--- src/rtl/rr_mux_arbiter.sv ---
// rr_mux_arbiter: round-robin arbiter and sequencer for a shared 4:1 mux.
// Four requesters compete for the mux. One requester is granted at a time,
// the grant drives the mux select, and the selected data is registered onto
// o with a valid flag. One requester may hold the grant for at most MAX_HOLD
// consecutive cycles.
//
// Handshake: a requester holds req[k] high for as long as it wants the mux.
// gnt[k] is the registered answer. o/valid follow one edge behind the grant:
// valid=1 means o was sampled from the granted requester's input. Dropping
// req[k] releases the grant at the next edge. There is no ready back-pressure.
module rr_mux_arbiter #(
  parameter int W        = 4,
  parameter int MAX_HOLD = 4
) (
  input  logic         clk,
  input  logic         rst,
  input  logic [3:0]   req,
  input  logic [W-1:0] I0,
  input  logic [W-1:0] I1,
  input  logic [W-1:0] I2,
  input  logic [W-1:0] I3,
  output logic [3:0]   gnt,
  output logic [1:0]   s,
  output logic [W-1:0] o,
  output logic         valid,
  output logic         busy
);

  typedef enum logic {IDLE, GRANT} state_t;

  localparam logic [3:0] HOLD_MAX = 4'(MAX_HOLD);

  state_t       state_q, state_d;
  logic [3:0]   hold_cnt_q, hold_cnt_d;
  logic [1:0]   last_q, last_d;
  logic [3:0]   gnt_q, gnt_d;
  logic [1:0]   s_q, s_d;
  logic [W-1:0] o_q, o_d;
  logic         valid_q, valid_d;
  logic [W-1:0] mux_out;
  logic [1:0]   k;
  logic         rel;

  // First asserted requester after 'from', wrapping; 'from' itself comes last.
  function automatic logic [1:0] pick(input logic [1:0] from, input logic [3:0] r);
    logic [1:0] idx;
    logic       found;
    pick  = from;
    found = 1'b0;
    for (int i = 1; i <= 4; i++) begin
      idx = from + 2'(i);
      if (!found && r[idx]) begin
        pick  = idx;
        found = 1'b1;
      end
    end
  endfunction

  // Shared 4:1 mux under the registered select.
  always_comb begin
    mux_out = I0;
    case (s_q)
      2'd0: mux_out = I0;
      2'd1: mux_out = I1;
      2'd2: mux_out = I2;
      2'd3: mux_out = I3;
      default: mux_out = I0;
    endcase
  end

  // Arbitration FSM: next state, grant, select, hold counter, last owner.
  always_comb begin
    state_d    = state_q;
    hold_cnt_d = hold_cnt_q;
    last_d     = last_q;
    gnt_d      = gnt_q;
    s_d        = s_q;
    k          = 2'd0;
    rel        = 1'b0;
    case (state_q)
      IDLE: begin
        if (req != 4'b0000) begin
          k          = pick(last_q, req);
          gnt_d      = 4'b0001 << k;
          s_d        = k;
          hold_cnt_d = 4'd1;
          state_d    = GRANT;
        end
      end
      GRANT: begin
        // A drop and an expiry on the same edge are one release event.
        rel = !req[s_q] || (hold_cnt_q == HOLD_MAX);
        if (!rel) begin
          hold_cnt_d = hold_cnt_q + 4'd1;
        end else begin
          last_d = s_q;
          if (req != 4'b0000) begin
            // Back-to-back handoff; a lone requester is re-granted here.
            k          = pick(s_q, req);
            gnt_d      = 4'b0001 << k;
            s_d        = k;
            hold_cnt_d = 4'd1;
          end else begin
            gnt_d   = 4'b0000;
            state_d = IDLE;
          end
        end
      end
      default: begin
        state_d = IDLE;
        gnt_d   = 4'b0000;
      end
    endcase
  end

  // Output data register: capture the mux only while a grant is active.
  always_comb begin
    o_d     = o_q;
    valid_d = 1'b0;
    if (state_q == GRANT) begin
      o_d     = mux_out;
      valid_d = 1'b1;
    end
  end

  // State and datapath registers with asynchronous reset.
  always_ff @(posedge clk or posedge rst) begin
    if (rst) begin
      state_q    <= IDLE;
      hold_cnt_q <= 4'd0;
      last_q     <= 2'd3;
      gnt_q      <= 4'b0000;
      s_q        <= 2'd0;
      o_q        <= '0;
      valid_q    <= 1'b0;
    end else begin
      state_q    <= state_d;
      hold_cnt_q <= hold_cnt_d;
      last_q     <= last_d;
      gnt_q      <= gnt_d;
      s_q        <= s_d;
      o_q        <= o_d;
      valid_q    <= valid_d;
    end
  end

  assign gnt   = gnt_q;
  assign s     = s_q;
  assign o     = o_q;
  assign valid = valid_q;
  assign busy  = |gnt_q;

endmodule

--- config.mk ---
export PLATFORM = asap7
export DESIGN_NAME = rr_mux_arbiter
export DESIGN_NICKNAME = d
export VERILOG_FILES = /design/src/rtl/rr_mux_arbiter.sv
export SDC_FILE = /design/constraint.sdc
export NUM_CORES = 1
export LEC_CHECK = 0
export BUFFER_PORTS_ARGS = -buffer_cell BUFx2_ASAP7_75t_R
export CORE_AREA = 1 1 8.2 8.4
export CORNER = TC
export CTS_BUF_LIST = BUFx8_ASAP7_75t_R
export DETAILED_ROUTE_END_ITERATION = 6
export DIE_AREA = 0 0 9.2 9.4
export PLACE_DENSITY_LB_ADDON = 0.08
export SYNTH_ARGS = -nofsm -noshare
export SYNTH_HDL_FRONTEND = slang
export SYNTH_SLANG_ARGS = --single-unit
export TNS_END_PERCENT = 5
--- constraint.sdc ---
# times in ps, capacitances in fF
create_clock -name clk -period 390 [get_ports clk]
set_clock_uncertainty 20 [all_clocks]
set_input_delay 78 -clock clk [delete_from_list [all_inputs] [get_ports clk]]
set_output_delay 78 -clock clk [all_outputs]
set_load 10 [all_outputs]
* Word level (Yosys, flattened, before mapping)
Index checks and enable logic that the tools add are counted.
** Cells by class
- Add/subtract/negate cells :: 7
- Order comparisons :: 8
- Eq/ne operators :: 7
- Shift-type cells :: 2
- Mux-type cells :: 66
- Bitwise operators :: 1
- Reduce and logical (&&, ||, !) cells :: 20
** Operators by type and width (number)
- 1-bit 2-to-1 mux :: 32
- 2-bit 2-to-1 mux :: 16
- 2-bit by 3-bit less-than comparator with 1-bit output, second input constant :: 8
- 4-bit 2-to-1 mux :: 5
- 1-bit binary-select mux with 2-bit select :: 8
- 4-bit one-hot mux with 2 select lines :: 2
- 4-bit one-hot mux with 4 select lines :: 1
- 2-bit adder, second input constant :: 4
- 1-bit by 2-bit << shifter with 4-bit output, first input constant :: 2
- 1-bit logical NOT :: 7
- 1-bit logical AND :: 6
- 2-bit by 1-bit adder with 2-bit output, second input constant :: 2
- 4-bit by 1-bit adder with 4-bit output, second input constant :: 1
- 2-bit equality test, second input constant :: 2
- 4-bit by 3-bit equality test with 1-bit output, second input constant :: 1
- 2-bit by 1-bit != test with 1-bit output, second input constant :: 2
- 2-bit one-hot mux with 2 select lines :: 1
- 2-bit AND reduction :: 2
- 4-bit nonzero test :: 1
- 4-bit OR reduction :: 1
- 3-bit AND reduction :: 1
- 2-bit by 1-bit equality test with 1-bit output, second input constant :: 1
- 2-bit logical NOT :: 1
- 2-bit != test, second input constant :: 1
- 3 further kinds :: 3
** Storage, ports and cells
- Bits in registers :: 18
- Input port bits :: 22
- Output and inout port bits :: 12
- Logic and storage cells :: 118

* Longest topological paths before layout
Gate-level depths: netlist (run 1).
- Word-level depth :: 29
- Depth in mapped cells :: 7
- Mapped depth without buffers :: 5

* Worst setup path after synthesis (run 1)
Ideal clock, no wire load.
- Path type :: input port to flip-flop
- Start :: in req[1]
- End :: reg hold_cnt_q[3]
- Arrival :: 261.0 ps
- Path slack :: 81.0 ps
- Stages :: 7
- Path buffers :: 2
- Cell sequence :: BUFx3 -> AND2x2 -> AOI211x1 -> OR4x1 -> BUFx3 -> OR3x1 -> OAI21x1
** On the way
- Cells in the longest elaborated chain, start to end :: 6
- Elaborated cells on any way between the ends :: 8
- Classes of those cells :: mux: 5; reduce/logical: 3
** Ends and longest elaborated chain
- start: declaration :: line 17 : input logic [3:0] req,
- 1-bit binary-select mux with 2-bit select :: line 92 : rel = !req[s_q] || (hold_cnt_q == HOLD_MAX);
- 1-bit 2-to-1 mux (not written as such) :: line 92
- 1-bit logical NOT :: line 92
- 1-bit logical OR :: line 92
- 4-bit 2-to-1 mux :: line 93 : if (!rel) begin
- 4-bit one-hot mux with 2 select lines * :: line 80 : case (state_q)
- net hold_cnt_d[3] :: line 34 : logic [3:0] hold_cnt_q, hold_cnt_d;
- end signal: assignment :: line 138 : hold_cnt_q <= hold_cnt_d;
- end: declaration :: line 34
Mark *: on every way through the listed nets, which the timed path passes. The rest lies on a longest branch. The select of a mux whose other input is x is not followed.
A chain may end at the register's enable or synchronous reset.

* Worst setup path after layout (run 1)
- Start :: reg s_q[0], in the netlist s[0]
- End :: out s[0]
** RTL lines
- start: declaration :: line 37 : logic [1:0] s_q, s_d;
- start signal: assignment :: line 133 : s_q <= 2'd0;
- start signal: assignment :: line 141 : s_q <= s_d;
- end: declaration :: line 23 : output logic [1:0] s,
No word-level cell between the ends.

==> results.toml, run 1 <==
[status]
status = "finished, final reports clean"

[routing]
ant_nets = 0
vias = 1571
drtIter0Drc = 116
viasPerCell = 6.066
detail_route.wl_per_cell_um = 1.598
wl_m2_um = 167
wl_m3_um = 209
first_pass_iters = 2
post-route-drc-count = 0
wl_m4_um = 27
drt_wl_total_um = 414

[clock_tree]
cts_post_setup_buffers_inserted = 0
cts.reportedPaths.clkPinSlew_ps = 14
cts_tree = "done"
cts_buffers = 3
ctsResizeCount = 0
root_buffer = "BUFx8"
ctsHtreeMaxLevel = 1
clock-sinks = 18
cts.path.max_buffers = 2
cts_hold_buffers = 0
clk_latency_ps = 44

[final_layout]
final_core_util_pct = 47.22
fin_nets = 228
num_antenna_cells = 0
areaGrowthSynthToFinish_pct = 23.47
drive_gt1_share_pct = 38.05

[hold_path]
hp-class = "in2async"

[floorplan]
dieWidth_um = 9.200
die_h_um = 9.400
die_area_um2 = 86.48
fp-row-count = 27
start_util_pct = 38.24
pin_count = 34
core_um2 = 51.96

[global_routing]
grt_max_degree = 19
overflow = 0
grt_pass1_vias = 1445
grt_usage_pct = 5.965
grt_pass1_wl_um = 676

[logic_synthesis]
synth_cell_type_count = 30
syn_area_um2 = 19.87
netlist_instances = 159
ys_warn_count = 1
syn_avg_cell_area_um2 = 0.1250
yosysSeqAreaShare_pct = 34.34
synth-seq-cells = 18

[worst_setup_path]
crit_path_max_fanout = 12
worstSetupStartpointType = "flip-flop"
crit_type = "reg2out"
crit_slowest_cell = "DFFASRHQNx1"
slowest_delay_ps = 80
crit_chain = "BUFx3, INVx1, BUFx2"
arrival_ps = 238
endpoint_kind = "primary output"
crit_required_ps = 292

[power]
p_leak_nw = 16.78
max-vdd-ir-drop_mv = 2.977
p_per_area_nw_per_um2 = 18990

[sta]
fin_crit_sh_pct = 86.22
rsz0062_at_grt = "false"
hold_violations = 0
finalMaxSlewViolations = 0
fin_crit_ps = 336.3
setup_violations = 0
fin_tns_setup_ps = 0
timing.slew.headroom_pct = 70.31
tightest_slew_ps = 95.02
fmax_ghz = 2.974

[placed_design]
io_buffer_count = 33
gp_congestion = 0.5259
place_hpwl_um = 324.2

[run]
drv_cap = 0
-- routing by layer --
layer | global-route usage (%) | vias to the layer above | part of all wire, %
M5 | 1.444 | 0 | 2.4
M1 | - | 629 | -
M2 | 12.72 | 852 | 40
M3 | 12.61 | 74 | 50
M7 | 0 | - | 0
M6 | 0 | 0 | 0
M4 | 2.049 | 16 | 6.5
-- state kept, by name (all words and copies together) (netlist names) --
register    cells
valid           1
state_q         1
hold_cnt_q      4
last_q          2
gnt             4
s               2
o               4
-- critical path, delay by kind of cell (launching register included) --
family	cells	cell delay, ps
buffers and inverters	3	111
DFF	1	80
-- cell type report --
type | count | area, um^2
fill | 309 | 27.43
tap | 54 | 1.575
sequential | 18 | 6.823
inverter | 22 | 1.021
multi-input combinational | 105 | 10.73
tie | 18 | 0.7873
timing repair buffer | 38 | 2.901
clock buffer | 4 | 0.6998
-- stage by stage --
stage	cell area (um^2)	power, mW	hold slack [ps]	setup slack (ps)	cells
2_1_floorplan	20.62	0.3863	37.34	81.03	176
3_3_place_gp	23.84	0.4139	39.14	51.77	255
3_5_place_dp	23.84	0.4150	40.01	45.65	255
4_1_cts	24.54	0.4682	39.29	56.75	259
5_1_grt	24.54	0.4816	40.42	49.89	259
6_report	24.54	0.4659	37.74	53.73	259
-- path summary, 6_finish.rpt --
| check | from | to | slack [ps] | cells past startpoint |
|---|---|---|---|---|
| worst max register to register | s[1]$_DFFE_PP0P_ | gnt[1]$_DFFE_PP0P_ | 62 | 6 |
| min in group clk | hold_cnt_q[2]$_DFF_PP0_ | hold_cnt_q[2]$_DFF_PP0_ | 40 | 1 |
| max in group asynchronous | rst | last_q[0]$_DFFE_PP1P_ | 272 | 3 |
| worst max-delay path | s[0]$_DFFE_PP0P_ | s[0] | 54 | 3 |
| worst min register to register | hold_cnt_q[2]$_DFF_PP0_ | hold_cnt_q[2]$_DFF_PP0_ | 40 | 1 |
| worst min-delay path | rst | valid$_DFF_PP0_ | 38 | 3 |
-- cell usage after synthesis --
cell,number,area (um^2)
AO222x2,3,0.5249
INVx5,1,0.1021
AND3x1,7,0.6124
BUFx12f,1,0.2624
OAI21x1,5,0.5832
AND4x1,4,0.4082
OA21x2,10,1.021
AO21x1,18,1.575
INVx1,21,0.9185
AO32x1,2,0.2333
NOR2x1,3,0.2624
OR3x1,8,0.6998
DFFASRHQNx1,18,6.823
BUFx3,3,0.2624
BUFx6f,1,0.1458
AND2x2,14,1.225
TIEHIx1,1,0.04374
AOI211x1,1,0.1750
NAND2x1,7,0.6124
OR2x2,3,0.2624
AO33x2,2,0.2916
AO22x1,2,0.2624
AOI21x1,5,0.5832
OR4x1,5,0.5103
AOI221x1,1,0.2041
AO221x1,1,0.1458
OA211x2,2,0.2333
XNOR2x2,1,0.1604
AOI22x1,1,0.1458
BUFx2,8,0.5832
-- cell families (layout without fill, tap and decap cells) --
| logic type | after synthesis | count (layout) | share of synthesized area (%) |
|---|---|---|---|
| and+or+nand+nor | 51 | 51 | 23.11 |
| DFF | 18 | 18 | 34.34 |
| xor gates and xnor gates | 1 | 1 | 0.8070 |
| other | 1 | 18 | 0.2201 |
| buffers and inverters | 35 | 64 | 11.45 |
| AOI/OAI and AO/OA | 53 | 53 | 30.08 |
-- layout by cell type (no fill, tap or decap) --
master | synthesis | layout
TIEHIx1 | 1 | 18
AOI221x1 | 1 | 1
OA21x2 | 10 | 10
AOI21x1 | 5 | 5
AO33x2 | 2 | 2
AOI211x1 | 1 | 1
NOR2x1 | 3 | 3
OAI21x1 | 5 | 5
AND4x1 | 4 | 4
OA211x2 | 2 | 2
AO22x1 | 2 | 2
AO222x2 | 3 | 3
OR3x1 | 8 | 8
DFFASRHQNx1 | 18 | 18
BUFx2 | 8 | 33
BUFx3 | 3 | 4
INVx1 | 21 | 21
XNOR2x2 | 1 | 1
AO221x1 | 1 | 1
AO21x1 | 18 | 18
BUFx6f | 1 | 1
AND3x1 | 7 | 7
OR4x1 | 5 | 5
AOI22x1 | 1 | 1
AND2x2 | 14 | 14
BUFx8 | 0 | 4
INVx5 | 1 | 1
OR2x2 | 3 | 3
AO32x1 | 2 | 2
NAND2x1 | 7 | 7
-- power by group --
| group | switching (mW) | total [mW] | internal (mW) |
|---|---|---|---|
| Clock | 0.0178 | 0.0525 | 0.0347 |
| Sequential | 0.0233 | 0.112 | 0.0884 |
| Combinational | 0.175 | 0.302 | 0.127 |
| Total | 0.216 | 0.466 | 0.250 |
Power figures use the tool's default switching activity.
==> run 2: changes to the inputs <==
Settings changed: PLACE_DENSITY set to 0.72, PLACE_DENSITY_LB_ADDON 0.08 to not set.
Clock period 390 ps to 410 ps, I/O delays scaled along.
==> results.toml, run 2 (same netlist as run 1, synthesis figures left out) <==
[sta]
fmax_ghz = 2.852
hold_violations = 0
finalMaxSlewViolations = 0
rsz0062_at_grt = "false"
setup_violations = 0
timing.slew.headroom_pct = 50.20
tightest_slew_ps = 159.3
fin_crit_sh_pct = 85.53
fin_crit_ps = 350.7
fin_tns_setup_ps = 0

[clock_tree]
ctsResizeCount = 0
clock-sinks = 18
cts_tree = "done"
cts_hold_buffers = 0
ctsHtreeMaxLevel = 1
cts.path.max_buffers = 2
cts.reportedPaths.clkPinSlew_ps = 16
clk_latency_ps = 45
cts_buffers = 3
cts_post_setup_buffers_inserted = 0
root_buffer = "BUFx8"

[global_routing]
grt_pass1_vias = 1511
grt_pass1_wl_um = 656
grt_usage_pct = 5.784
overflow = 0
grt_max_degree = 19

[final_layout]
areaGrowthSynthToFinish_pct = 21.86
fin_nets = 225
fin_cells = 256
final_common_cell = "BUFx2"
nFillCells = 278
num_antenna_cells = 0
final_cell_mix = "BUFx2, INVx1, AO21x1, DFFASRHQNx1, TIEHIx1"
drive_gt1_share_pct = 37.13

[status]
status = "finished, final reports clean"

[routing]
post-route-drc-count = 0
first_pass_iters = 2
drtIter0Drc = 30
ant_nets = 0
drt_wl_total_um = 384
vias = 1592
viasPerCell = 6.219
detail_route.wl_per_cell_um = 1.500

[worst_setup_path]
crit_required_ps = 417
worstSetupStartpointType = "flip-flop"
arrival_ps = 358
endpoint_kind = "flip-flop"
crit_path_max_fanout = 13
crit_type = "reg2reg"

[floorplan]
pin_count = 34
fp-row-count = 27
start_util_pct = 38.24
die_h_um = 9.400
core_um2 = 51.96
die_area_um2 = 86.48
dieWidth_um = 9.200

[power]
max-vdd-ir-drop_mv = 2.598
p_per_area_nw_per_um2 = 18150
p_leak_nw = 16.21

[placed_design]
io_buffer_count = 33
gp_congestion = 0.4977
place_hpwl_um = 305.7
dpl.cell_count = 252

[hold_path]
hp-class = "reg2reg"

[run]
drv_cap = 0
-- run 2: cell count changes in the layout (fill, tap and decap cells not counted), sizes merged --
cell / delta
BUF: -3
-- run 2: power breakdown --
part,internal [mW],switching [mW],total [mW],leakage [nW]
clock,0.0330,0.0174,0.0504,0.955
combinational,0.119,0.156,0.276,12.1
sequential,0.0841,0.0296,0.114,3.20
-- run 2: worst paths after layout --
| kind | startpoint | end | slack [ps] | cells after the start |
|---|---|---|---|---|
| setup / recovery | s[1]$_DFFE_PP0P_ | gnt[2]$_DFFE_PP0P_ | 59 | 5 |
| hold / removal | hold_cnt_q[2]$_DFF_PP0_ | hold_cnt_q[2]$_DFF_PP0_ | 40 | 1 |
| hold reg to reg | hold_cnt_q[2]$_DFF_PP0_ | hold_cnt_q[2]$_DFF_PP0_ | 40 | 1 |
| setup reg to reg | s[1]$_DFFE_PP0P_ | gnt[2]$_DFFE_PP0P_ | 59 | 5 |
| max in group asynchronous | rst | last_q[1]$_DFFE_PP1P_ | 246 | 2 |
| min in group asynchronous | rst | o[3]$_DFFE_PP0P_ | 53 | 2 |
-- run 2: through the flow --
| stage | hold slack [ps] | util, % | setup slack, ps | power (mW) | instance area [um^2] |
|---|---|---|---|---|---|
| after detailed placement | 39.99 | 45.26 | 62.97 | 0.3907 | 23.52 |
| after global placement | 39.55 | 45.26 | 67.11 | 0.3898 | 23.52 |
| final | 40.27 | 46.60 | 59.34 | 0.4396 | 24.22 |
| after floorplan | 37.34 | - | 97.03 | 0.3675 | 20.62 |
| after CTS | 39.91 | 46.60 | 60.92 | 0.4413 | 24.22 |
| after global routing | 41.81 | 46.60 | 47.08 | 0.4563 | 24.22 |
-- run 2: layout make-up --
type / instances / area, um^2 / area share, %
inverter: 22 / 1.021 / 4.214
timing repair buffer: 35 / 2.581 / 10.66
multi-input combinational: 105 / 10.73 / 44.31
sequential: 18 / 6.823 / 28.18
tie: 18 / 0.7873 / 3.251
tap: 54 / 1.575 / 6.502
clock buffer: 4 / 0.6998 / 2.890
-- run 2: worst max-delay path, cell delays in order (launching register included) --
cell and delay [ps]:
DFFASRHQNx1 100, INVx5 30, AOI211x1 30, OR4x1 77, NAND2x1 41, OA21x2 30
-- run 2: routing by layer --
metal	track usage [%]	vias to the layer above	routed length (um)
M1	-	623	-
M2	12.18	849	137
M3	11.69	98	188
M4	1.630	22	36
M5	2.688	0	22
M6	0	0	0
M7	0	-	0
==> run 3: changes to the inputs <==
Settings changed: PLACE_DENSITY 0.72 to not set.
==> results.toml, run 3 (same netlist as run 1, synthesis figures left out) <==
[floorplan]
start_util_pct = 38.24
die_h_um = 9.400
die_area_um2 = 86.48
dieWidth_um = 9.200
pin_count = 34
fp-row-count = 27
core_um2 = 51.96

[sta]
finalMaxSlewViolations = 0
hold_ws_ps = 39.85
fin_crit_ps = 354.8
rsz0062_at_grt = "false"
fmax_ghz = 2.818
fin_tns_setup_ps = 0
hold_violations = 0
tightest_slew_ps = 113.8
fin_crit_sh_pct = 86.55
setup_violations = 0
timing.slew.headroom_pct = 64.44

[final_layout]
fin_nets = 226
drive_gt1_share_pct = 37.44
areaGrowthSynthToFinish_pct = 22.30
final_common_cell = "BUFx2"
final_cell_mix = "BUFx2, INVx1, AO21x1, DFFASRHQNx1, TIEHIx1"
final_area_um2 = 24.30
num_antenna_cells = 0

[clock_tree]
cts.reportedPaths.clkPinSlew_ps = 14
cts_post_setup_buffers_inserted = 0
cts_tree = "done"
clock-sinks = 18
root_buffer = "BUFx8"
cts_hold_buffers = 0
ctsHtreeMaxLevel = 1
clk_latency_ps = 45
ctsResizeCount = 0
cts.path.max_buffers = 2
cts_buffers = 3

[worst_setup_path]
crit_required_ps = 418
crit_path_max_fanout = 13
crit_type = "reg2reg"
endpoint_kind = "flip-flop"
arrival_ps = 362
worstSetupStartpointType = "flip-flop"

[power]
max-vdd-ir-drop_mv = 3.430
p_per_area_nw_per_um2 = 18180
p_leak_nw = 16.32

[routing]
drtIter0Drc = 61
drt_wl_total_um = 415
first_pass_iters = 2
vias = 1640
detail_route.wl_per_cell_um = 1.615
viasPerCell = 6.381
ant_nets = 0
post-route-drc-count = 0

[global_routing]
grt_pass1_vias = 1562
grt_usage_pct = 5.960
grt_pass1_wl_um = 662
overflow = 0
grt_max_degree = 19

[placed_design]
gp_congestion = 0.5275
place_hpwl_um = 327.8
dpl-instance-area_um2 = 23.61
io_buffer_count = 33

[status]
status = "finished, final reports clean"

[hold_path]
hp-class = "reg2reg"

[run]
drv_cap = 0
## run 3: cell count changes in the layout (fill, tap and decap cells not counted)
cell	before	now
BUFx3	2	3
## run 3: cell type report
class | count | area, um^2
fillers | 269 | 27.66
multi-input cells | 105 | 10.73
flip-flops and latches | 18 | 6.823
repair buffers | 36 | 2.668
well taps | 54 | 1.575
inverters | 22 | 1.021
tie cells | 18 | 0.7873
clock buffers | 4 | 0.6998
## run 3: stage by stage
step	instances	total power [mW]	util (%)	setup WS, ps
finish	257	0.4418	46.77	55.16
floorplan	176	0.3675	-	97.03
global placement	253	0.3894	45.43	65.83
global route	257	0.4553	46.77	46.41
CTS	257	0.4424	46.77	57.35
detailed placement	253	0.3919	45.43	60.73
## run 3: worst max-delay path, cell delays in order, from the launching register on
cell and delay (ps):
DFFASRHQNx1 104, INVx5 31, AOI211x1 30, OR4x1 78, NAND2x1 42, OA21x2 31
## run 3: path summary, 6_finish.rpt
kind,from,endpoint,slack (ps),cells after the start
min in group asynchronous,rst,o[0]$_DFFE_PP0P_,41,3
min reg2reg,hold_cnt_q[2]$_DFF_PP0_,hold_cnt_q[2]$_DFF_PP0_,40,1
max,s[1]$_DFFE_PP0P_,gnt[3]$_DFFE_PP0P_,55,5
max in group asynchronous,rst,last_q[1]$_DFFE_PP1P_,288,3
max reg2reg,s[1]$_DFFE_PP0P_,gnt[3]$_DFFE_PP0P_,55,5
min,hold_cnt_q[2]$_DFF_PP0_,hold_cnt_q[2]$_DFF_PP0_,40,1
## run 3: per-layer routing
| metal | routed length [um] | vias up | track usage, % |
|---|---|---|---|
| M1 | - | 625 | - |
| M2 | 142 | 892 | 11.13 |
| M3 | 216 | 98 | 13.48 |
| M4 | 31 | 25 | 1.537 |
| M5 | 24 | 0 | 2.638 |
| M6 | 0 | 0 | 0 |
| M7 | 0 | - | 0 |
## run 3: power by group
group	internal [mW]	switching, mW	total (mW)
registers	0.0841	0.0273	0.111
clock network	0.0330	0.0174	0.0504
logic	0.119	0.161	0.280
